--- src/rtl/cpu_pkg.sv ---
// cpu_pkg: definitions shared by the control unit and its instruction decoder.
//   - opcode constants, as they appear in IR[31:27]
//   - ALU operation select codes driven on CONTROL
//   - control-unit state encoding (also exported on the State debug port)
//   - instruction class used to steer the T3..T6 sequence
package cpu_pkg;

   // Opcodes (IR[31:27])
   localparam logic [4:0] OpAdd  = 5'b00011;
   localparam logic [4:0] OpSub  = 5'b00100;
   localparam logic [4:0] OpShr  = 5'b00101;
   localparam logic [4:0] OpShl  = 5'b00110;
   localparam logic [4:0] OpRor  = 5'b00111;
   localparam logic [4:0] OpRol  = 5'b01000;
   localparam logic [4:0] OpAnd  = 5'b01001;
   localparam logic [4:0] OpOr   = 5'b01010;
   localparam logic [4:0] OpMul  = 5'b01111;
   localparam logic [4:0] OpDiv  = 5'b10000;
   localparam logic [4:0] OpNop  = 5'b11010;
   localparam logic [4:0] OpHalt = 5'b11011;

   // ALU operation select codes
   localparam logic [3:0] CtlAnd = 4'd0;
   localparam logic [3:0] CtlOr  = 4'd1;
   localparam logic [3:0] CtlAdd = 4'd2;
   localparam logic [3:0] CtlSub = 4'd3;
   localparam logic [3:0] CtlShr = 4'd4;
   localparam logic [3:0] CtlShl = 4'd5;
   localparam logic [3:0] CtlRor = 4'd6;
   localparam logic [3:0] CtlRol = 4'd7;
   localparam logic [3:0] CtlMul = 4'd8;
   localparam logic [3:0] CtlDiv = 4'd9;

   // Control-unit states; the numeric values are visible on the State port.
   typedef enum logic [3:0] {
      StIdle = 4'd0,
      StT0   = 4'd1,
      StT1   = 4'd2,
      StT2   = 4'd3,
      StT3   = 4'd4,
      StT4   = 4'd5,
      StT5   = 4'd6,
      StT6   = 4'd7,
      StHalt = 4'd8
   } state_e;

   // Instruction classes
   typedef enum logic [2:0] {
      ClsAlu     = 3'd0,
      ClsMulDiv  = 3'd1,
      ClsNop     = 3'd2,
      ClsHalt    = 3'd3,
      ClsIllegal = 3'd4
   } op_class_e;

endpackage

--- src/rtl/ir_decode.sv ---
// ir_decode: purely combinational instruction field extractor and classifier.
// Ports:
//   ir_i        instruction word
//   opcode_o    IR[31:27]
//   ra_o        IR[26:23]
//   rb_o        IR[22:19]
//   rc_o        IR[18:15]
//   op_class_o  ALU, MUL/DIV, NOP, HALT or illegal
//   control_o   ALU operation select (0 for anything that is not ALU/MUL/DIV)
module ir_decode
   import cpu_pkg::*;
(
   input  logic [31:0] ir_i,
   output logic [4:0]  opcode_o,
   output logic [3:0]  ra_o,
   output logic [3:0]  rb_o,
   output logic [3:0]  rc_o,
   output op_class_e   op_class_o,
   output logic [3:0]  control_o
);

   logic [4:0] opcode;

   assign opcode   = ir_i[31:27];
   assign opcode_o = opcode;
   assign ra_o     = ir_i[26:23];
   assign rb_o     = ir_i[22:19];
   assign rc_o     = ir_i[18:15];

   always_comb begin
      op_class_o = ClsIllegal;
      control_o  = CtlAnd;
      case (opcode)
         OpAnd:  begin op_class_o = ClsAlu;    control_o = CtlAnd; end
         OpOr:   begin op_class_o = ClsAlu;    control_o = CtlOr;  end
         OpAdd:  begin op_class_o = ClsAlu;    control_o = CtlAdd; end
         OpSub:  begin op_class_o = ClsAlu;    control_o = CtlSub; end
         OpShr:  begin op_class_o = ClsAlu;    control_o = CtlShr; end
         OpShl:  begin op_class_o = ClsAlu;    control_o = CtlShl; end
         OpRor:  begin op_class_o = ClsAlu;    control_o = CtlRor; end
         OpRol:  begin op_class_o = ClsAlu;    control_o = CtlRol; end
         OpMul:  begin op_class_o = ClsMulDiv; control_o = CtlMul; end
         OpDiv:  begin op_class_o = ClsMulDiv; control_o = CtlDiv; end
         OpNop:  op_class_o = ClsNop;
         OpHalt: op_class_o = ClsHalt;
         default: op_class_o = ClsIllegal;
      endcase
   end

endmodule

--- src/rtl/control_unit.sv ---
// control_unit: hardwired sequencer for the datapath.
// Sequence: IDLE -> T0 (fetch addr) -> T1 (memory read, waits on MemReady)
//           -> T2 (load IR) -> T3..T6 (execute) -> T0 or IDLE; HALT parks the unit.
// Ports:
//   Clock, Clear      clock, synchronous active-high reset
//   Run               permits leaving IDLE / restarting from HALT
//   IR                instruction register contents
//   MemReady          memory data valid this cycle
//   PCout..lowin      datapath strobes
//   Rin, Rout         one-hot general register load/drive selects
//   CONTROL           ALU operation select
//   Halted            high while in HALT
//   State             current state encoding (debug)
module control_unit
   import cpu_pkg::*;
#(
   parameter int unsigned NREGS = 16
) (
   input  logic             Clock,
   input  logic             Clear,
   input  logic             Run,
   input  logic [31:0]      IR,
   input  logic             MemReady,
   output logic             PCout,
   output logic             Zhighout,
   output logic             Zlowout,
   output logic             MDRout,
   output logic             MARin,
   output logic             PCin,
   output logic             MDRin,
   output logic             IRin,
   output logic             Yin,
   output logic             IncPC,
   output logic             Read,
   output logic             Zhighin,
   output logic             Zlowin,
   output logic             highin,
   output logic             lowin,
   output logic [NREGS-1:0] Rin,
   output logic [NREGS-1:0] Rout,
   output logic [3:0]       CONTROL,
   output logic             Halted,
   output logic [3:0]       State
);

   state_e      state_q, state_d;
   logic [31:0] ir_q;
   logic        run_low_q, run_low_d;

   logic [31:0] ir_cur;
   logic [4:0]  opcode;
   logic [3:0]  ra, rb, rc;
   op_class_e   op_class;
   logic [3:0]  alu_ctl;
   logic [3:0]  src_a, src_b;
   logic        is_muldiv;

   logic        rin_en, rout_en;
   logic [3:0]  rin_idx, rout_idx;

   // The IR register is loaded at the end of T2, so it is first valid in T3.
   // Capture it there so T4..T6 keep decoding the same instruction.
   assign ir_cur = (state_q == StT3) ? IR : ir_q;

   ir_decode u_ir_decode (
      .ir_i       (ir_cur),
      .opcode_o   (opcode),
      .ra_o       (ra),
      .rb_o       (rb),
      .rc_o       (rc),
      .op_class_o (op_class),
      .control_o  (alu_ctl)
   );

   assign is_muldiv = (op_class == ClsMulDiv);
   // MUL/DIV have no destination field: their operands sit in the Ra/Rb fields.
   assign src_a     = is_muldiv ? ra : rb;
   assign src_b     = is_muldiv ? rb : rc;

   always_ff @(posedge Clock) begin
      if (Clear) begin
         state_q   <= StIdle;
         ir_q      <= '0;
         run_low_q <= 1'b0;
      end else begin
         state_q   <= state_d;
         run_low_q <= run_low_d;
         if (state_q == StT3) begin
            ir_q <= IR;
         end
      end
   end

   always_comb begin
      state_d   = state_q;
      run_low_d = 1'b0;
      PCout     = 1'b0;
      Zhighout  = 1'b0;
      Zlowout   = 1'b0;
      MDRout    = 1'b0;
      MARin     = 1'b0;
      PCin      = 1'b0;
      MDRin     = 1'b0;
      IRin      = 1'b0;
      Yin       = 1'b0;
      IncPC     = 1'b0;
      Read      = 1'b0;
      Zhighin   = 1'b0;
      Zlowin    = 1'b0;
      highin    = 1'b0;
      lowin     = 1'b0;
      CONTROL   = 4'd0;
      rin_en    = 1'b0;
      rout_en   = 1'b0;
      rin_idx   = 4'd0;
      rout_idx  = 4'd0;

      case (state_q)
         StIdle: begin
            if (Run) state_d = StT0;
         end
         StT0: begin
            PCout   = 1'b1;
            MARin   = 1'b1;
            IncPC   = 1'b1;
            Zlowin  = 1'b1;
            state_d = StT1;
         end
         StT1: begin
            Read  = 1'b1;
            MDRin = 1'b1;
            // PC update only on the completing cycle, so a wait never re-loads it.
            if (MemReady) begin
               Zlowout = 1'b1;
               PCin    = 1'b1;
               state_d = StT2;
            end
         end
         StT2: begin
            MDRout  = 1'b1;
            IRin    = 1'b1;
            state_d = StT3;
         end
         StT3: begin
            case (op_class)
               ClsAlu, ClsMulDiv: begin
                  rout_en  = 1'b1;
                  rout_idx = src_a;
                  Yin      = 1'b1;
                  state_d  = StT4;
               end
               ClsHalt: state_d = StHalt;
               default: state_d = Run ? StT0 : StIdle;
            endcase
         end
         StT4: begin
            rout_en  = 1'b1;
            rout_idx = src_b;
            CONTROL  = alu_ctl;
            Zlowin   = 1'b1;
            Zhighin  = is_muldiv;
            state_d  = StT5;
         end
         StT5: begin
            Zlowout = 1'b1;
            if (is_muldiv) begin
               lowin   = 1'b1;
               state_d = StT6;
            end else begin
               rin_en  = 1'b1;
               rin_idx = ra;
               state_d = Run ? StT0 : StIdle;
            end
         end
         StT6: begin
            Zhighout = 1'b1;
            highin   = 1'b1;
            state_d  = Run ? StT0 : StIdle;
         end
         StHalt: begin
            // Restart needs Run to have been seen low first; a stuck-high Run stays halted.
            run_low_d = run_low_q | ~Run;
            if (run_low_q && Run) state_d = StIdle;
         end
         default: state_d = StIdle;
      endcase
   end

   // One-hot register selects; an index beyond NREGS-1 selects nothing.
   always_comb begin
      Rin  = '0;
      Rout = '0;
      for (int unsigned i = 0; i < NREGS; i++) begin
         Rin[i]  = rin_en  && (32'(rin_idx)  == i);
         Rout[i] = rout_en && (32'(rout_idx) == i);
      end
   end

   assign Halted = (state_q == StHalt);
   assign State  = state_q;

   logic unused_opcode;
   assign unused_opcode = ^opcode;

endmodule

--- config.mk ---
export PLATFORM = ihp-sg13g2
export DESIGN_NAME = control_unit
export DESIGN_NICKNAME = d
export VERILOG_FILES = /design/src/rtl/cpu_pkg.sv /design/src/rtl/ir_decode.sv /design/src/rtl/control_unit.sv
export SDC_FILE = /design/constraint.sdc
export NUM_CORES = 1
export LEC_CHECK = 0
export BUFFER_PORTS_ARGS = -buffer_cell sg13g2_buf_2
export CORE_MARGIN = 30
export CORE_UTILIZATION = 50
export DETAILED_ROUTE_END_ITERATION = 12
export PLACE_DENSITY = 0.79
export REMOVE_ABC_BUFFERS = 1
export SLEW_MARGIN = 25
export SYNTH_ARGS = -nofsm -noshare
export SYNTH_HDL_FRONTEND = slang
export SYNTH_SLANG_ARGS = --single-unit
--- constraint.sdc ---
create_clock -name Clock -period 1.8 [get_ports Clock]
set_clock_uncertainty 0.15 [all_clocks]
set_input_delay 0.18 -clock Clock [delete_from_list [all_inputs] [get_ports Clock]]
set_output_delay 0.18 -clock Clock [all_outputs]
set_load 0.005 [all_outputs]
--- ihp-sg13g2_excerpts/config.mk ---
# From ihp-sg13g2/config.mk (excerpt)
# The design's config.mk overrides what is set with ?=.
export DONT_USE_CELLS += \
sg13g2_lgcp_1 \
sg13g2_sighold \
sg13g2_slgcp_1 \
sg13g2_dfrbp_2
export IO_PLACER_V ?= Metal2
export IO_PLACER_H ?= Metal3
export CORE_MARGIN ?= 17.5
export PLACE_DENSITY ?= 0.65
export MIN_ROUTING_LAYER    ?= Metal2
export MAX_ROUTING_LAYER    ?= Metal5
--- ihp-sg13g2_excerpts/tech.lef ---
# From ihp-sg13g2/lef/sg13g2_tech.lef (excerpt)
LAYER Metal1
  TYPE ROUTING ;
  DIRECTION HORIZONTAL ;
  PITCH 0.42 ;
  WIDTH 0.16 ;
END Metal1
LAYER Metal2
  TYPE ROUTING ;
  DIRECTION VERTICAL ;
  PITCH 0.48 ;
  WIDTH 0.20 ;
END Metal2
LAYER Metal3
  TYPE ROUTING ;
  DIRECTION HORIZONTAL ;
  PITCH 0.42 ;
  WIDTH 0.20 ;
END Metal3
LAYER Metal4
  TYPE ROUTING ;
  DIRECTION VERTICAL ;
  PITCH 0.48 ;
  WIDTH 0.20 ;
END Metal4
LAYER Metal5
  TYPE ROUTING ;
  DIRECTION HORIZONTAL ;
  PITCH 0.42 ;
  WIDTH 0.20 ;
END Metal5
# From ihp-sg13g2/lef/sg13g2_stdcell.lef (excerpt)
SITE CoreSite
  CLASS CORE ;
  SIZE 0.48 BY 3.78 ;
END CoreSite
--- ihp-sg13g2_excerpts/setRC.tcl ---
# From ihp-sg13g2/setRC.tcl (excerpt)
# kohm/um and pF/um, for estimates until the routed wires are extracted.
set_layer_rc -layer Metal2 -resistance 2.53519E-03 -capacitance 1.69121E-04
set_layer_rc -layer Metal3 -resistance 1.54329E-03 -capacitance 1.82832E-04
set_layer_rc -layer Metal4 -resistance 6.31424E-04 -capacitance 1.66454E-04
set_layer_rc -layer Metal5 -resistance 6.84051E-04 -capacitance 8.57431E-05
set_wire_rc -signal -resistance 2.07259E-03 -capacitance 1.73072E-04
set_wire_rc -clock -resistance 2.48603E-03 -capacitance 1.44812E-04
--- ihp-sg13g2_excerpts/cells.lib ---
/* Excerpt of the cell library that the flow read, with its values unchanged. Cells: for some kinds
   of gate, the type with the most instances after synthesis of the first run. Some cells of the
   worst setup path after synthesis of the first run are included. Delay tables are given for some
   arcs of that path. Where several tables fit an arc's edges, the slowest sets its delay; tables
   that set no delay on this path are left out. Further tables are examples, with their first few
   index points only. Everything else is left out. */
/* ihp-sg13g2/lib/sg13g2_stdcell_typ_1p20V_25C.lib */
library (sg13g2_stdcell_typ_1p20V_25C) {
  delay_model : table_lookup;
  capacitive_load_unit (1,pf);
  leakage_power_unit : "1pW";
  time_unit : "1ns";
  voltage_unit : "1V";
  input_threshold_pct_fall : 50;
  input_threshold_pct_rise : 50;
  nom_temperature : 25;
  nom_voltage : 1.2;
  output_threshold_pct_fall : 50;
  output_threshold_pct_rise : 50;
  slew_lower_threshold_pct_fall : 20;
  slew_lower_threshold_pct_rise : 20;
  slew_upper_threshold_pct_fall : 80;
  slew_upper_threshold_pct_rise : 80;
  operating_conditions (sg13g2_stdcell_typ_1p20V_25C) {
    process : 1;
    temperature : 25;
    voltage : 1.2;
  }
  lu_table_template (TIMING_DELAY_7x7ds1) {
    variable_1 : input_net_transition;
    variable_2 : total_output_net_capacitance;
  }
  power_lut_template (passive_POWER_7x1ds1) {
    variable_1 : input_transition_time;
  }
  cell (sg13g2_a221oi_1) {
    area : 14.5152;
    pin (Y) {
      direction : "output";
      function : "!((A1*A2)+(B1*B2)+C1)";
      max_capacitance : 0.3;
      timing () {
        related_pin : "A2";
        timing_sense : negative_unate;
        timing_type : combinational;
        when : "(A1 * B1 * !B2 * !C1)";
        cell_rise (TIMING_DELAY_7x7ds1) {
          index_1 ("0.0186, 0.0966, 0.174, 0.3294, 0.6408, 1.263, 2.5074");
          index_2 ("0.001, 0.0234, 0.039, 0.0648, 0.108, 0.18, 0.3");
          values ( \
            "0.118621, 0.318279, 0.455509, 0.682144, 1.06126, 1.69295, 2.74547", \
            "0.148888, 0.349803, 0.48724, 0.714417, 1.09371, 1.72585, 2.77782", \
            "0.16945, 0.373222, 0.510878, 0.738071, 1.11769, 1.74922, 2.80309", \
            "0.200227, 0.415539, 0.554807, 0.782205, 1.16219, 1.79458, 2.84683", \
            "0.241427, 0.486626, 0.633852, 0.867223, 1.24912, 1.88153, 2.93511", \
            "0.2868, 0.592015, 0.759565, 1.01333, 1.41199, 2.05194, 3.10514", \
            "0.339234, 0.742133, 0.949066, 1.24206, 1.68704, 2.36914, 3.44898" \
          );
        }
      }
    }
    pin (A1) {
      direction : "input";
      capacitance : 0.00296655;
      rise_capacitance : 0.00294125;
      fall_capacitance : 0.00299185;
    }
    pin (A2) {
      direction : "input";
      capacitance : 0.00300247;
      rise_capacitance : 0.00305076;
      fall_capacitance : 0.00295419;
    }
    pin (B1) {
      direction : "input";
      capacitance : 0.00292453;
      rise_capacitance : 0.00291621;
      fall_capacitance : 0.00293285;
    }
    pin (B2) {
      direction : "input";
      capacitance : 0.00302059;
      rise_capacitance : 0.00308525;
      fall_capacitance : 0.00295594;
    }
    pin (C1) {
      direction : "input";
      capacitance : 0.0028559;
      rise_capacitance : 0.00293337;
      fall_capacitance : 0.00277843;
    }
  }
  cell (sg13g2_and2_1) {
    area : 9.072;
    cell_leakage_power : 137.61;
    pin (X) {
      direction : "output";
      function : "(A*B)";
      max_capacitance : 0.3;
    }
    pin (A) {
      direction : "input";
      capacitance : 0.00254256;
      rise_capacitance : 0.00254437;
      fall_capacitance : 0.00254074;
    }
    pin (B) {
      direction : "input";
      capacitance : 0.00253612;
      rise_capacitance : 0.0025895;
      fall_capacitance : 0.00248274;
    }
  }
  cell (sg13g2_dfrbpq_1) {
    area : 48.9888;
    cell_leakage_power : 510.516;
    pin (Q) {
      direction : "output";
      function : "IQ";
      max_capacitance : 0.3;
      timing () {
        related_pin : "CLK";
        timing_sense : non_unate;
        timing_type : rising_edge;
        cell_rise (TIMING_DELAY_7x7ds1) {
          index_1 ("0.0186, 0.0966, 0.174, 0.3294, 0.6408, 1.263, 2.5074");
          index_2 ("0.001, 0.0234, 0.039, 0.0648, 0.108, 0.18, 0.3");
          values ( \
            "0.156312, 0.221556, 0.264872, 0.336742, 0.456284, 0.655461, 0.98727", \
            "0.193883, 0.259702, 0.303134, 0.374646, 0.494267, 0.693571, 1.02603", \
            "0.219552, 0.28525, 0.328671, 0.400172, 0.519756, 0.718981, 1.05283", \
            "0.258003, 0.323679, 0.367198, 0.438686, 0.558207, 0.75734, 1.0894", \
            "0.313349, 0.378983, 0.422406, 0.494019, 0.613563, 0.812697, 1.14462", \
            "0.389671, 0.455303, 0.498808, 0.570266, 0.689911, 0.889149, 1.22102", \
            "0.492522, 0.55849, 0.601935, 0.673454, 0.793027, 0.992345, 1.32417" \
          );
        }
      }
    }
    pin (CLK) {
      direction : "input";
      capacitance : 0.00276968;
      rise_capacitance : 0.00296935;
      fall_capacitance : 0.00253673;
      internal_power () {
        rise_power (passive_POWER_7x1ds1) {
          index_1 ("0.0186, 0.0966, 0.174");
          values ( \
            "0.0110468, 0.0106605, 0.0106869" \
          );
        }
      }
    }
    pin (D) {
      direction : "input";
      capacitance : 0.00141962;
      rise_capacitance : 0.00140953;
      fall_capacitance : 0.00142972;
    }
    pin (RESET_B) {
      direction : "input";
      capacitance : 0.00508666;
      rise_capacitance : 0.00509659;
      fall_capacitance : 0.00507838;
    }
    ff (IQ,IQN) {
      clear : "RESET_B'";
      clocked_on : "CLK";
      next_state : "D";
    }
  }
  cell (sg13g2_nand2_1) {
    area : 7.2576;
    cell_leakage_power : 81.2456;
    pin (Y) {
      direction : "output";
      function : "!(A*B)";
      max_capacitance : 0.3;
    }
    pin (A) {
      direction : "input";
      capacitance : 0.00288593;
      rise_capacitance : 0.00292764;
      fall_capacitance : 0.00284422;
    }
    pin (B) {
      direction : "input";
      capacitance : 0.00297812;
      rise_capacitance : 0.00309603;
      fall_capacitance : 0.0028602;
    }
  }
  cell (sg13g2_nor2_1) {
    area : 7.2576;
    cell_leakage_power : 82.9235;
    pin (Y) {
      direction : "output";
      function : "!(A+B)";
      max_capacitance : 0.3;
    }
    pin (A) {
      direction : "input";
      capacitance : 0.00304068;
      rise_capacitance : 0.00301218;
      fall_capacitance : 0.00306918;
    }
    pin (B) {
      direction : "input";
      capacitance : 0.00291906;
      rise_capacitance : 0.00299277;
      fall_capacitance : 0.00284534;
    }
  }
}
The excerpt's cells in the synthesized netlist of the first run --
Cells by type:
- nand2_1 | number 39, area 283.0 µm²
- nor2_1 | number 30, area 217.7 µm²
- and2_1 | number 28, area 254.0 µm²
- dfrbpq_1 | number 22, area 1077.8 µm²
- a221oi_1 | number 6, area 87.1 µm²
- types not in the excerpt (27) | number 130, area 1409.5 µm²
- total | number 255, area 3329.1 µm²

Worst setup path after synthesis of the first run, arc by arc --
OpenSTA, ideal clock, no wires.
Start of the path: path kind register to output, clock arrival at the launching flip-flop 0.0000 ns
Arc by arc:
- dfrbpq_1 | arc CLK to Q, edge in and out rise to rise, input slew 0.0000 ns, fanout 8, load capacitance 0.0228 pF, arc delay 0.2108 ns, arrival at the output 0.2108 ns
- and4_1 | arc D to X, edge in and out rise to rise, input slew 0.1010 ns, fanout 1, load capacitance 0.0032 pF, arc delay 0.1769 ns, arrival at the output 0.3877 ns
- a22oi_1 | arc B1 to Y, edge in and out rise to fall, input slew 0.0402 ns, fanout 2, load capacitance 0.0086 pF, arc delay 0.0789 ns, arrival at the output 0.4666 ns
- buf_4 | arc A to X, edge in and out fall to fall, input slew 0.0834 ns, fanout 10, load capacitance 0.0345 pF, arc delay 0.1170 ns, arrival at the output 0.5836 ns
- mux2_2 | arc S to X, edge in and out fall to rise, input slew 0.0424 ns, fanout 2, load capacitance 0.0057 pF, arc delay 0.1458 ns, arrival at the output 0.7294 ns
- nand2_1 | arc B to Y, edge in and out rise to fall, input slew 0.0352 ns, fanout 2, load capacitance 0.0060 pF, arc delay 0.0616 ns, arrival at the output 0.7911 ns
- a221oi_1 | arc A2 to Y, edge in and out fall to rise, input slew 0.0472 ns, fanout 4, load capacitance 0.0102 pF, arc delay 0.2117 ns, arrival at the output 1.0028 ns
- and2_1 | arc A to X, edge in and out rise to rise, input slew 0.1951 ns, fanout 1, load capacitance 0.0050 pF, arc delay 0.1364 ns, arrival at the output 1.1391 ns
End of the path: arrival time 1.1391 ns, required time 1.4700 ns, setup slack 0.3309 ns

==> run summary, run 1 <==
The run finished, with violations left. The checks that failed: setup timing. For the finished layout, the period the worst path requires is 1830 ps. Summing internal, switching and leakage power gives 1.15 mW. Data arrives at the worst endpoint at 1500 ps. The tools report the slack of the critical path as -28.3 ps. For this design the top-level I/O count stands at 92.

The tools report the timing startpoint of the critical path as ir_q[27]. TritonCTS buffer count: 5. TritonCTS built the clock tree. The fraction of synthesized cell area taken by the top area cell type was 32.4%.

The worst setup path is captured at an output pin. The logs give 255 for the number of instances in the synthesized netlist and 0 for the number of antenna violations at the first check in global routing. Summing all placed instances gives a cell area of 4100 um^2. Combinational logic burns 19.6% of the power. The most used flip-flop cell after synthesis is dfrbpq_1. Cell internal power was estimated by the tool at 897 uW. Critical path startpoint category: a register.

Once detailed placement completed, the half-perimeter wirelength came to 7470 um. Wires add up to 9270 um. At the end of the flow, the number of nets in the layout was 422. For the worst ir drop on vdd, the log shows 2720 uV. In the finished design, the share of the clock period the worst path needs comes to 102%.

The average routed wire per standard cell was 24.0 um; the relative contribution of sequential cells to total power was 61.2%. In this run the standard cell core region covers 6440 um^2. The synthesis-stage register bit count was 22. For this run, the register share of the synthesized area comes to 32.4%.

Pin count of the biggest net entering global routing: 9. Clock-pin slew was measured on the worst setup and hold paths at 50 ps. Across every metal layer, demand over resource in global routing totals 6.05%.

Based on the critical path, the design can be clocked at up to 0.547 GHz. The slew at the pin with the worst max-slew slack was 264 ps. The Metal3 wire length was 3220 um; the starting DRC count in detailed routing was 151. nand2_1 is the most common cell in the netlist. Setup violations remaining at the end of the flow were counted as 8. Across the placement rows, the number of tap cells is 0. The die span in y was 142 um. Registers take 1090 um^2.

The biggest area contributor in the post-synthesis netlist is dfrbpq_1. Of the total power, the share spent switching nets is 22.0%. After detailed routing, the number of remaining DRC violations is 0. The die covers 20100 um^2. The tools report the detailed-router iteration count before antenna repair as 4. The worst setup path is of the register to output pin kind.

For the number of distinct standard cells referenced by the synthesized netlist, the log shows 32. The tools report the startpoint of the lowest-slack hold path as IR[17]. For the total count of hold-check failures in the final report, the log shows 0. The worst hold path belongs to the class input pin to register. The multi-input combinational cells in the finished layout cover a total of 2020 um^2. Per report_power, the clock group accounts for 19.2% of the total. The Metal4 routed wirelength was 321 um.

Clock tree root driver cell: buf_4. The setup slack of the worst register-to-register path is 490 ps. Measured in cells, the most critical reg-to-reg path has a length of 9.

The most frequent cell on the critical path was buf_2. Compared with the post-synthesis result, the final layout area differs by 34.2%. For the cell leakage power, the log shows 145 nW. Leftover overflow at the end of global routing: 0. After routing the design area is 4470 um^2.

The run gives 353 as the number of cells after detailed placement. Sorting the synthesized cells by area gives the leading types as dfrbpq_1, nand2_1, and2_1, nor2_1, a21oi_1. The buffer depth of the longest clock path was 2. Width of the die: 142 um. Following the worst setup path forward leads to its endpoint at Rout[14]. In this run the critical register-to-register path is launched from ir_q[27].

Timing analysis after detailed placement gives a worst setup slack of 40.5 ps. In this design, the stage delay of the slowest critical-path cell is 210 ps. The initial utilization of the core area, before any placement, comes to 51.7%.

Clock tree synthesis found a total of 22 sinks. The number of global-route vias before repair is 1966. The repair_antennas step left the layout with diodes totalling 0. Maximum fanout along the worst path: 4. The critical path goes through and4_1 > a22oi_1 > buf_2 > buf_2 > mux2_1 > nand2_2 > a221oi_1 > buf_2 > and2_1 > buf_2.

The run gives 1470 ps as the required arrival time at the worst endpoint. Setup repair after global routing could not meet its margin everywhere. Row generation in the floorplan step produced 21 rows. The run gives 89.5% as the normalized max-slew margin. By count the netlist is led by nand2_1, nor2_1, and2_1. Cells fill 69.4% of the core in the end.

The first global-routing pass estimated 13300 um of wire. In the routed layout, each cell is associated on average with a via count of 5.44. The run gives 2 as the H-tree depth reported by CTS. The final max-slew violation count is 0, and the count of port buffers added during placement is 76.

The count of nets left with antenna violations once routing finished came out at 0. After filler insertion, the fill cell instance count of the layout stands at 352. The post-synthesis instance area came out at 3330 um^2. In this run the critical register-to-register path is captured at State[1]. For this block, wires on Metal2 add up to 5730 um. Clock latency on the worst-skew pair, taken at its later pin, is 190 ps.

The average instance in the mapped netlist occupies 13.1 um^2. The finished layout holds 386 standard cells, fillers aside. The number of max-fanout violations in the final report is 0, and the fraction of layout cells with a size suffix above 1 is 31.9%.

The cell area power density is 257 nW/um^2. Among all stages on the critical path, the largest delay is contributed by dfrbpq_2. The number of violations of the max-capacitance limit was 0; the synthesis warning total was 1.

Net switching component of the power: 253 uW. At the end of routability-driven placement, the weighted congestion stood at 0.507. The final route contains 2101 vias.
## power by group through the flow
| stage | Sequential (mW) | Clock [mW] | Combinational, mW |
|---|---|---|---|
| 2_1_floorplan | 0.719 | 0 | 0.0999 |
| 3_3_place_gp | 0.710 | 0 | 0.213 |
| 3_5_place_dp | 0.711 | 0 | 0.217 |
| 4_1_cts | 0.702 | 0.227 | 0.220 |
| 5_1_grt | 0.705 | 0.244 | 0.246 |
| 6_report | 0.703 | 0.221 | 0.225 |
## logic make-up (layout without fill, tap and decap cells)
family	after synthesis	count (layout)	synth area share, %
flip-flops	22	22	32.4
AO/OA/AOI/OAI	43	43	13.1
XOR/XNOR	1	1	0.436
multiplexers	12	12	6.87
buffers and inverters	26	136	8.07
AND/OR/NAND/NOR	150	150	38.9
other	1	22	0.218
## state kept, by name, indices dropped and copies added (netlist names)
signal,cells
State,4
ir_q,17
run_low_q,1
## layout by cell type, fill, tap and decap left out, drive strengths merged
cell / netlist / final
nor3: 10 / 10
a22oi: 8 / 8
dfrbpq: 22 / 22
xnor2: 1 / 1
and2: 28 / 28
o21ai: 8 / 8
nand2b: 8 / 8
or2: 6 / 6
buf: 18 / 125
mux2: 12 / 12
a21oi: 21 / 21
nor4: 3 / 3
dlygate4sd3: 0 / 1
nand2: 40 / 40
and3: 2 / 2
nand3: 10 / 10
a221oi: 6 / 6
tiehi: 1 / 22
and4: 2 / 2
inv: 8 / 10
nor2b: 10 / 10
nor2: 30 / 30
nand3b: 1 / 1
## metal layers
metal	vias up	part of all wire, %	global-route usage [%]
Metal1	1111	-	-
Metal2	931	62	17.4
Metal3	59	35	7.86
Metal4	0	3.5	0
Metal5	-	0	0
## per-stage QoR
stage / TNS, ps / hold slack [ps]
after CTS: 0 / 0.0942
after floorplan: 0 / 82.7
after global placement: 0 / 138
after global routing: -1850 / 4.77
final: -162 / 9.10
after detailed placement: 0 / 144
## worst min-delay path by stage
stage / endpoint / slack (ps) / cells past startpoint
floorplan: ir_q[15] / 80 / 1
detailed placement: ir_q[17] / 140 / 2
finish: ir_q[17] / 9 / 3
global route: ir_q[17] / 5 / 3
CTS: ir_q[17] / 0.09 / 3
global placement: ir_q[22] / 140 / 2
## area by class of cell
cell class / instances / area share, %
tie: 22 / 3.57
clock inverter: 2 / 0.244
multi-input combinational: 206 / 45.2
sequential: 22 / 24.3
clock buffer: 5 / 1.62
inverter: 8 / 0.975
timing repair buffer: 121 / 24.1
## worst max-delay path, delay by kind of cell, from the launching register on
family | cells | cell delay [ps]
and+or+nand+nor | 3 | 320
muxes | 1 | 160
buffers and inverters | 4 | 390
DFF | 1 | 210
AOI/OAI and AO/OA | 2 | 230
## repair_timing
action / CTS / global route
setup buffers: 12 / 13
hold endpoints to repair: 1 / 0
pin swaps: 6 / 18
hold buffers: 1 / 0
resized for setup: 8 / 16
endpoints found under the setup margin: 16 / 33
Note: power is estimated with default switching activity, not from simulation.
==> run 2: changes to the inputs <==
- CORE_UTILIZATION: 50 -> 45
- PLACE_DENSITY: 0.79 -> 0.75
- clock period: 1.8 -> 1.6 ns (I/O delays scaled with it)
==> run summary, run 2 (synthesized netlist as in run 1, its figures left out) <==
The flow ran to the end, but the final reports show violations. The checks that failed: setup timing. The number of cells on the worst hold path was 3 (unchanged). The run gives 190 ps (about the same) as the clock network latency to the later pin of the worst-skew pair. The tools report the launch instance of the worst register-to-register path as State[1].

In this run the most critical hold path is launched from IR[19]. Largest register by flop count: ir_q. TritonCTS built the clock tree. The tools report the tightest hold margin as 7.41 ps (-1.69 ps). For the number of max-fanout violations in the final report, the log shows 0 (unchanged). The kind of capture point of the worst setup path is an output pin. The logs give 5630 um (-1.7%) for the total routed wire length on the Metal2 layer and 5 (unchanged) for the TritonCTS buffer count. The required arrival time at the worst endpoint was 1290 ps (-180 ps).

For the slack of the critical path, the log shows -174 ps (-146 ps). The tap cell instance count is 0 (unchanged). The final max-slew violation count is 0 (unchanged). The die span in y came out at 146 um (+3.1%). The setup slack of the worst register-to-register path was 300 ps (-190 ps); the maximum fanout along the worst path was 6 (+2). The ratio of routed vias to standard cells was 5.29 (-2.7%); the data arrival at the endpoint of the critical path was 1460 ps (-40 ps).

The number of routed nets with antenna violations was 0 (unchanged); the pre-CTS worst setup slack was -38.2 ps (-78.7 ps). The detailed-router iteration count before antenna repair was 4 (unchanged). Full die area: 21300 um^2 (+6.3%). The Metal2 usage is 16.6% (-0.88 points). The clock transition at the register clock pins on the worst setup and hold paths after CTS was 50 ps (about the same); the number of cells in the finished layout apart from fillers was 398 (+3.1%). The run gives 91.6% (+2.1 points) as the normalized max-slew margin.

The critical path goes through and4_1 > a22oi_1 > buf_8 > mux2_2 > nand2_2 > buf_2 > a22oi_1 > and2_1 > buf_2. Core utilization of the finished layout: 64.9% (-4.5 points). The slowest stage of the critical path is the dfrbpq_2 cell.

The number of buffers and inverters on the critical path works out to 3 (-1). The largest stage delay on the critical path was 200 ps (about the same). The starting DRC count in detailed routing came out at 161 (+6.6%). The largest delay contributor family on the critical path is simple AND/OR/NAND/NOR gates. The worst setup path is launched from a register. CTS placed an instance of buf_4 at the clock tree root. The tools report the number of antenna violations at the first check in global routing as 0 (unchanged). The slew at the pin with the worst max-slew slack is 211 ps (-52.8 ps), and the setup TNS is -3150 ps (-2980 ps). After layout, the minimum clock period comes to 1770 ps. The run gives 0 (unchanged) as the total count of hold-check failures in the final report. The global placement routability congestion is 0.502 (-1.0%).

The logs give 0 (unchanged) for the number of violations of the max-capacitance limit and 7500 um (+0.43%) for the placed wire-length estimate after detailed placement. The width of the die works out to 146 um (+3.1%). The cell leakage power came out at 179 nW (+23%).

The top cell types in the final layout, fill and taps aside, are buf_2, nand2_1, buf_1. The path with the worst hold slack has its endpoint at ir_q[19]. The logs give 22 (unchanged) for the number of clock sinks and 32 (+24) for the number of endpoints failing setup at the final stage. The count of pins on the block boundary was 92 (unchanged).

The count of antenna diodes in the layout was 0 (unchanged); the area added between synthesis and finish was 38.5%. The number of cells after detailed placement was 370 (+4.8%). The run gives 7110 um^2 (+10%) as the placeable core region.

The most crowded layer after global routing was Metal2. The logs give 3140 uV (+15%) for the worst ir drop on vdd and 2 (unchanged) for the buffer depth of the longest clock path. The Metal4 layer usage reported by global route is 0% (unchanged). The pin count of the biggest net entering global routing was 9 (unchanged). The overall via count from detail_route is 2107 (+0.29%), and the number of core rows is 22 (+4.8%). For the number of global-route vias before repair, the log shows 2078 (+5.7%).

The Metal4 routed wirelength was 274 um (-15%); the H-tree depth reported by CTS was 2 (unchanged). The tools report the Metal3 wire length as 3320 um (+3.2%). Dividing the final minimum period by the clock period gives 111%. The flip-flop count of the largest register, all copies and words added came out at 17 (unchanged). The final net count is 434 (+2.8%), and the cell area power density is 284 nW/um^2 (+10%). The cell count of the worst reg-to-reg path is 8 (-1), and the maximum achievable frequency is 0.564 GHz. The global-route wire length before repair came out at 13900 um (+4.4%). The class of the most critical hold timing path was input pin to register. Capture instance of the worst register-to-register path: State[0]. The fraction of Metal3 tracks used by global routing was 7.54% (-0.32 points). The run gives 0 (unchanged) as the count of unresolved DRC violations after routing. The tools report the post-detailed-routing wire length as 9230 um (-0.49%). Most common library cell in the layout ignoring fill and taps: buf_2. The tools report the leftover overflow at the end of global routing as 0 (unchanged). The critical path is of the register to output pin type. The total track usage was 5.76% (-0.28 points); the effective utilization at floorplan was 46.9% (-4.8 points).

The average routed wire per standard cell was 23.2 um (-3.5%). Setup repair after global routing could not meet its margin everywhere. The fraction of layout cells with a size suffix above 1 came out at 31.7% (-0.21 points). Count of port buffers added during placement: 76 (unchanged).
[run 2: cell count changes in the layout (fill, tap and decap cells not counted), sizes merged]
cell	previous run	this run
buf	125	132
dlygate4sd3	1	6
[run 2: metal layers]
layer	part of all wire [%]	up-vias
Metal2	61	919
Metal3	36	51
Metal5	0	-
Metal4	3.0	0
Metal1	-	1137
[run 2: cell type report]
type / count / area [um^2]
Tie cell: 22 / 160
Sequential cell: 22 / 1090
Clock inverter: 2 / 10.9
Inverter: 8 / 43.5
Clock buffer: 5 / 72.6
Fill cell: 399 / 2490
Multi-Input combinational cell: 206 / 2010
Timing Repair Buffer: 133 / 1230
[run 2: worst max-delay path by stage]
stage                     cells after the start  startpoint       end  slack [ps]
final                                         9    ir_q[27]  Rout[13]        -170
after global routing                          9    ir_q[27]   Rout[8]        -270
after CTS                                     9    ir_q[27]   Rout[8]        -160
after detailed placement                     10      IR[27]  Rout[10]         -40
after global placement                       10      IR[27]   Rout[4]         -20
after floorplan                               5    State[2]  Rout[10]        -160
[run 2: metrics by stage]
stage / power (mW) / area [um^2]
after CTS: 1.31 / 4540
after global routing: 1.37 / 4610
after detailed placement: 1.05 / 4250
after floorplan: 0.921 / 3260
after global placement: 1.05 / 4250
final: 1.31 / 4610
[run 2: what timing repair did]
item	in CTS	in global routing
setup endpoints to repair	32	33
pin swaps	16	16
setup buffers	10	5
gates resized for setup	14	11
hold buffers	6	0
hold endpoints to repair	8	0
[run 2: report_power, final]
part           internal (mW)  switching [mW]
clock                  0.119           0.137
combinational          0.125           0.137
sequential             0.776          0.0139
[run 2: tightest hold or removal path, delay by kind of cell]
kind                   cells  cell delay (ps)
buffers and inverters      1               70
and+or+nand+nor            1               40
AOI/OAI and AO/OA          1               50
==> run 3: changes to the inputs <==
- CORE_ASPECT_RATIO: not set -> 0.8
==> run summary, run 3 (synthesized netlist as in run 1, its figures left out) <==
The switching fraction of total power works out to 22.2% (+0.27 points). The number of max-fanout violations in the final report is 0 (unchanged), and the count of unresolved DRC violations after routing is 0 (unchanged). The relative contribution of sequential cells to total power was 59.8% (-0.6 points); the flip-flop count of the largest register, all copies and words added was 17 (unchanged). The class of the most critical hold timing path was input pin to register.

The run gives 7680 um (+2.4%) as the placed wire-length estimate after detailed placement. Leftover overflow at the end of global routing: 0 (unchanged). The average routed wire per standard cell works out to 23.7 um (+2.2%).

The logs give 0 (unchanged) for the final max-slew violation count and 14700 um (+5.4%) for the global-route wire length before repair. The logs give 181 nW (+1.3%) for the cell leakage power and 92 (unchanged) for the count of pins on the block boundary. The maximum fanout along the worst path is 7 (+1), and the Metal3 wire length is 3560 um (+7.2%). The number of antenna violations at the first check in global routing was 0 (unchanged); the number of routed nets with antenna violations was 0 (unchanged). The net switching component of the power is 293 uW (+2.2%). The tools report the internal portion of total power as 1.03 mW (+0.56%). The clock network latency to the later pin of the worst-skew pair was 190 ps (about the same); the normalized max-slew margin was 91.7% (+0.13 points). The logs give 2 (unchanged) for the H-tree depth reported by CTS and 417 (+4.8%) for the number of cells in the finished layout apart from fillers.

For the effective utilization at floorplan, the log shows 46.1% (-0.75 points). In the layout the commonest cells are buf_2, buf_1, nand2_1. The cell area power density is 275 nW/um^2 (-3.0%), and the global placement routability congestion is 0.485 (-3.5%). The logs give 2229 (+7.3%) for the number of global-route vias before repair and 0 (unchanged) for the tap cell instance count. The run gives 5 (unchanged) as the TritonCTS buffer count. The worst setup path category was register to output pin. The tools report the placeable core region as 7220 um^2 (+1.6%). The tools report the number of core rows as 20 (-9.1%).

The logs give 9 (unchanged) for the pin count of the biggest net entering global routing and 2 (unchanged) for the buffer depth of the longest clock path. The ratio of routed vias to standard cells was 5.42 (+2.4%); the total of fill cells in the finished design was 386 (-3.3%). Core utilization of the finished layout: 66.4% (+1.5 points).

The number of cells after detailed placement was 382 (+3.2%). The post-detailed-routing wire length was 9880 um (+7.1%); the pre-CTS worst setup slack was -19.0 ps (+19.2 ps). The run gives 21400 um^2 (+0.30%) as the full die area. For the overall via count from detail_route, the log shows 2260 (+7.3%). The fraction of layout cells with a size suffix above 1 was 30.7% (-0.96 points). The number of violations of the max-capacitance limit is 0 (unchanged). The worst ir drop on vdd was 3610 uV (+15%); the width of the die was 156 um (+7.0%). The checks that failed: setup timing. The tools report the detailed-router iteration count before antenna repair as 4 (unchanged). The slack of the critical path was -136 ps (+38.7 ps); the total routed wire length on the Metal2 layer was 5810 um (+3.2%). Setup repair after global routing could not meet its margin everywhere. The tightest hold margin is 3.24 ps (-4.16 ps), and the count of port buffers added during placement is 76 (unchanged). The run gives 33 (+3.1%) as the number of endpoints failing setup at the final stage.

The critical path startpoint category is a register. The count of antenna diodes in the layout was 0 (unchanged); the final net count was 453 (+4.4%). The die span in y came out at 137 um (-6.2%). Signal routing reaches up to Metal5. The starting DRC count in detailed routing came out at 142 (-12%). The area growth from synthesis to layout is 44.1%. For the maximum achievable frequency, the log shows 0.576 GHz (+2.2%).

More flip-flops sit in one register than any other, and that register is ir_q. The required arrival time at the worst endpoint is 1290 ps (about the same), and the minimum period implied by the final worst setup slack is 1740 ps (-38.7 ps). The total count of hold-check failures in the final report is 0 (unchanged), and the relative contribution of combinational cells to total power is 21.0% (+1.0 points).

The clock transition at the register clock pins on the worst setup and hold paths after CTS is 50 ps (about the same). The Metal4 routed wirelength is 457 um (+67%). Data arrival at the endpoint of the critical path: 1430 ps (-30 ps). The clock tree root driver cell was buf_4. The most common library cell in the layout ignoring fill and taps is buf_2.

TritonCTS built the clock tree. The slew at the pin with the worst max-slew slack is 208 ps (-3.18 ps). The share of the clock period used by the worst path works out to 108% (-2.4 points). The run gives 6.02% (+0.26 points) as the total track usage. The clock power share is 19.2% (-0.4 points), and the number of clock sinks is 22 (unchanged).

The kind of capture point of the worst setup path is an output pin. The run finished, with violations left.
## run 3: changes by cell type in the layout (fill, tap and decap cells not counted), moves of 2 or more
cell     before  now
buf_1        36   51
buf_8         3    5
nand2_1      38   35
nand2_2       2    5
nor2_1       26   30
nor2_2        4    0
## run 3: power groups by stage
stage	clock network [mW]	logic (mW)	registers, mW
after floorplan	0	0.112	0.808
after global placement	0	0.257	0.797
after detailed placement	0	0.260	0.798
after CTS	0.255	0.276	0.788
after global routing	0.277	0.309	0.789
final	0.253	0.278	0.789
## run 3: metrics by stage
step / TNS, ps / instance area (um^2) / power, mW
global route: -6120 / 4800 / 1.37
detailed placement: -69.0 / 4340 / 1.06
finish: -2650 / 4800 / 1.32
global placement: 0 / 4340 / 1.05
floorplan: -2410 / 3260 / 0.921
CTS: -2320 / 4740 / 1.32
## run 3: critical path, stage by stage, from the launching register on
cell and delay, ps:
dfrbpq_2 200, buf_2 80, inv_2 30, a22oi_1 120, buf_8 120, mux2_1 170, nand2_2 50, buf_2 80
and4_2 180, and3_1 120, buf_2 80
## run 3: final timing paths
path	end	slack (ps)	cells past startpoint	start
setup / recovery	Rout[0]	-140	10	ir_q[31]
hold / removal	ir_q[21]	3	3	IR[21]
setup reg to reg	ir_q[31]	-10	17	ir_q[31]
hold reg to reg	ir_q[22]	150	2	ir_q[22]
## run 3: metal layers
metal	vias to the layer above	track usage, %
Metal4	5	0
Metal5	-	0
Metal2	1005	16.4
Metal1	1178	-
Metal3	72	8.48
## run 3: layout make-up
class                   count  area [um^2]  area share [%]
tie cells                  22          160            3.33
repair buffers            152         1410            29.3
inverters                   8         45.4           0.946
flip-flops and latches     22         1090            22.7
multi-input cells         206         2010            41.9
clock buffers               5         72.6            1.51
clock inverters             2         10.9           0.227
## run 3: repair_timing
action / in CTS / in global routing
endpoints found under the setup margin: 33 / 34
gates resized for setup: 12 / 14
pin swaps: 14 / 13
setup buffers: 24 / 4
endpoints found under the hold margin: 7 / 0
hold buffers: 6 / 0
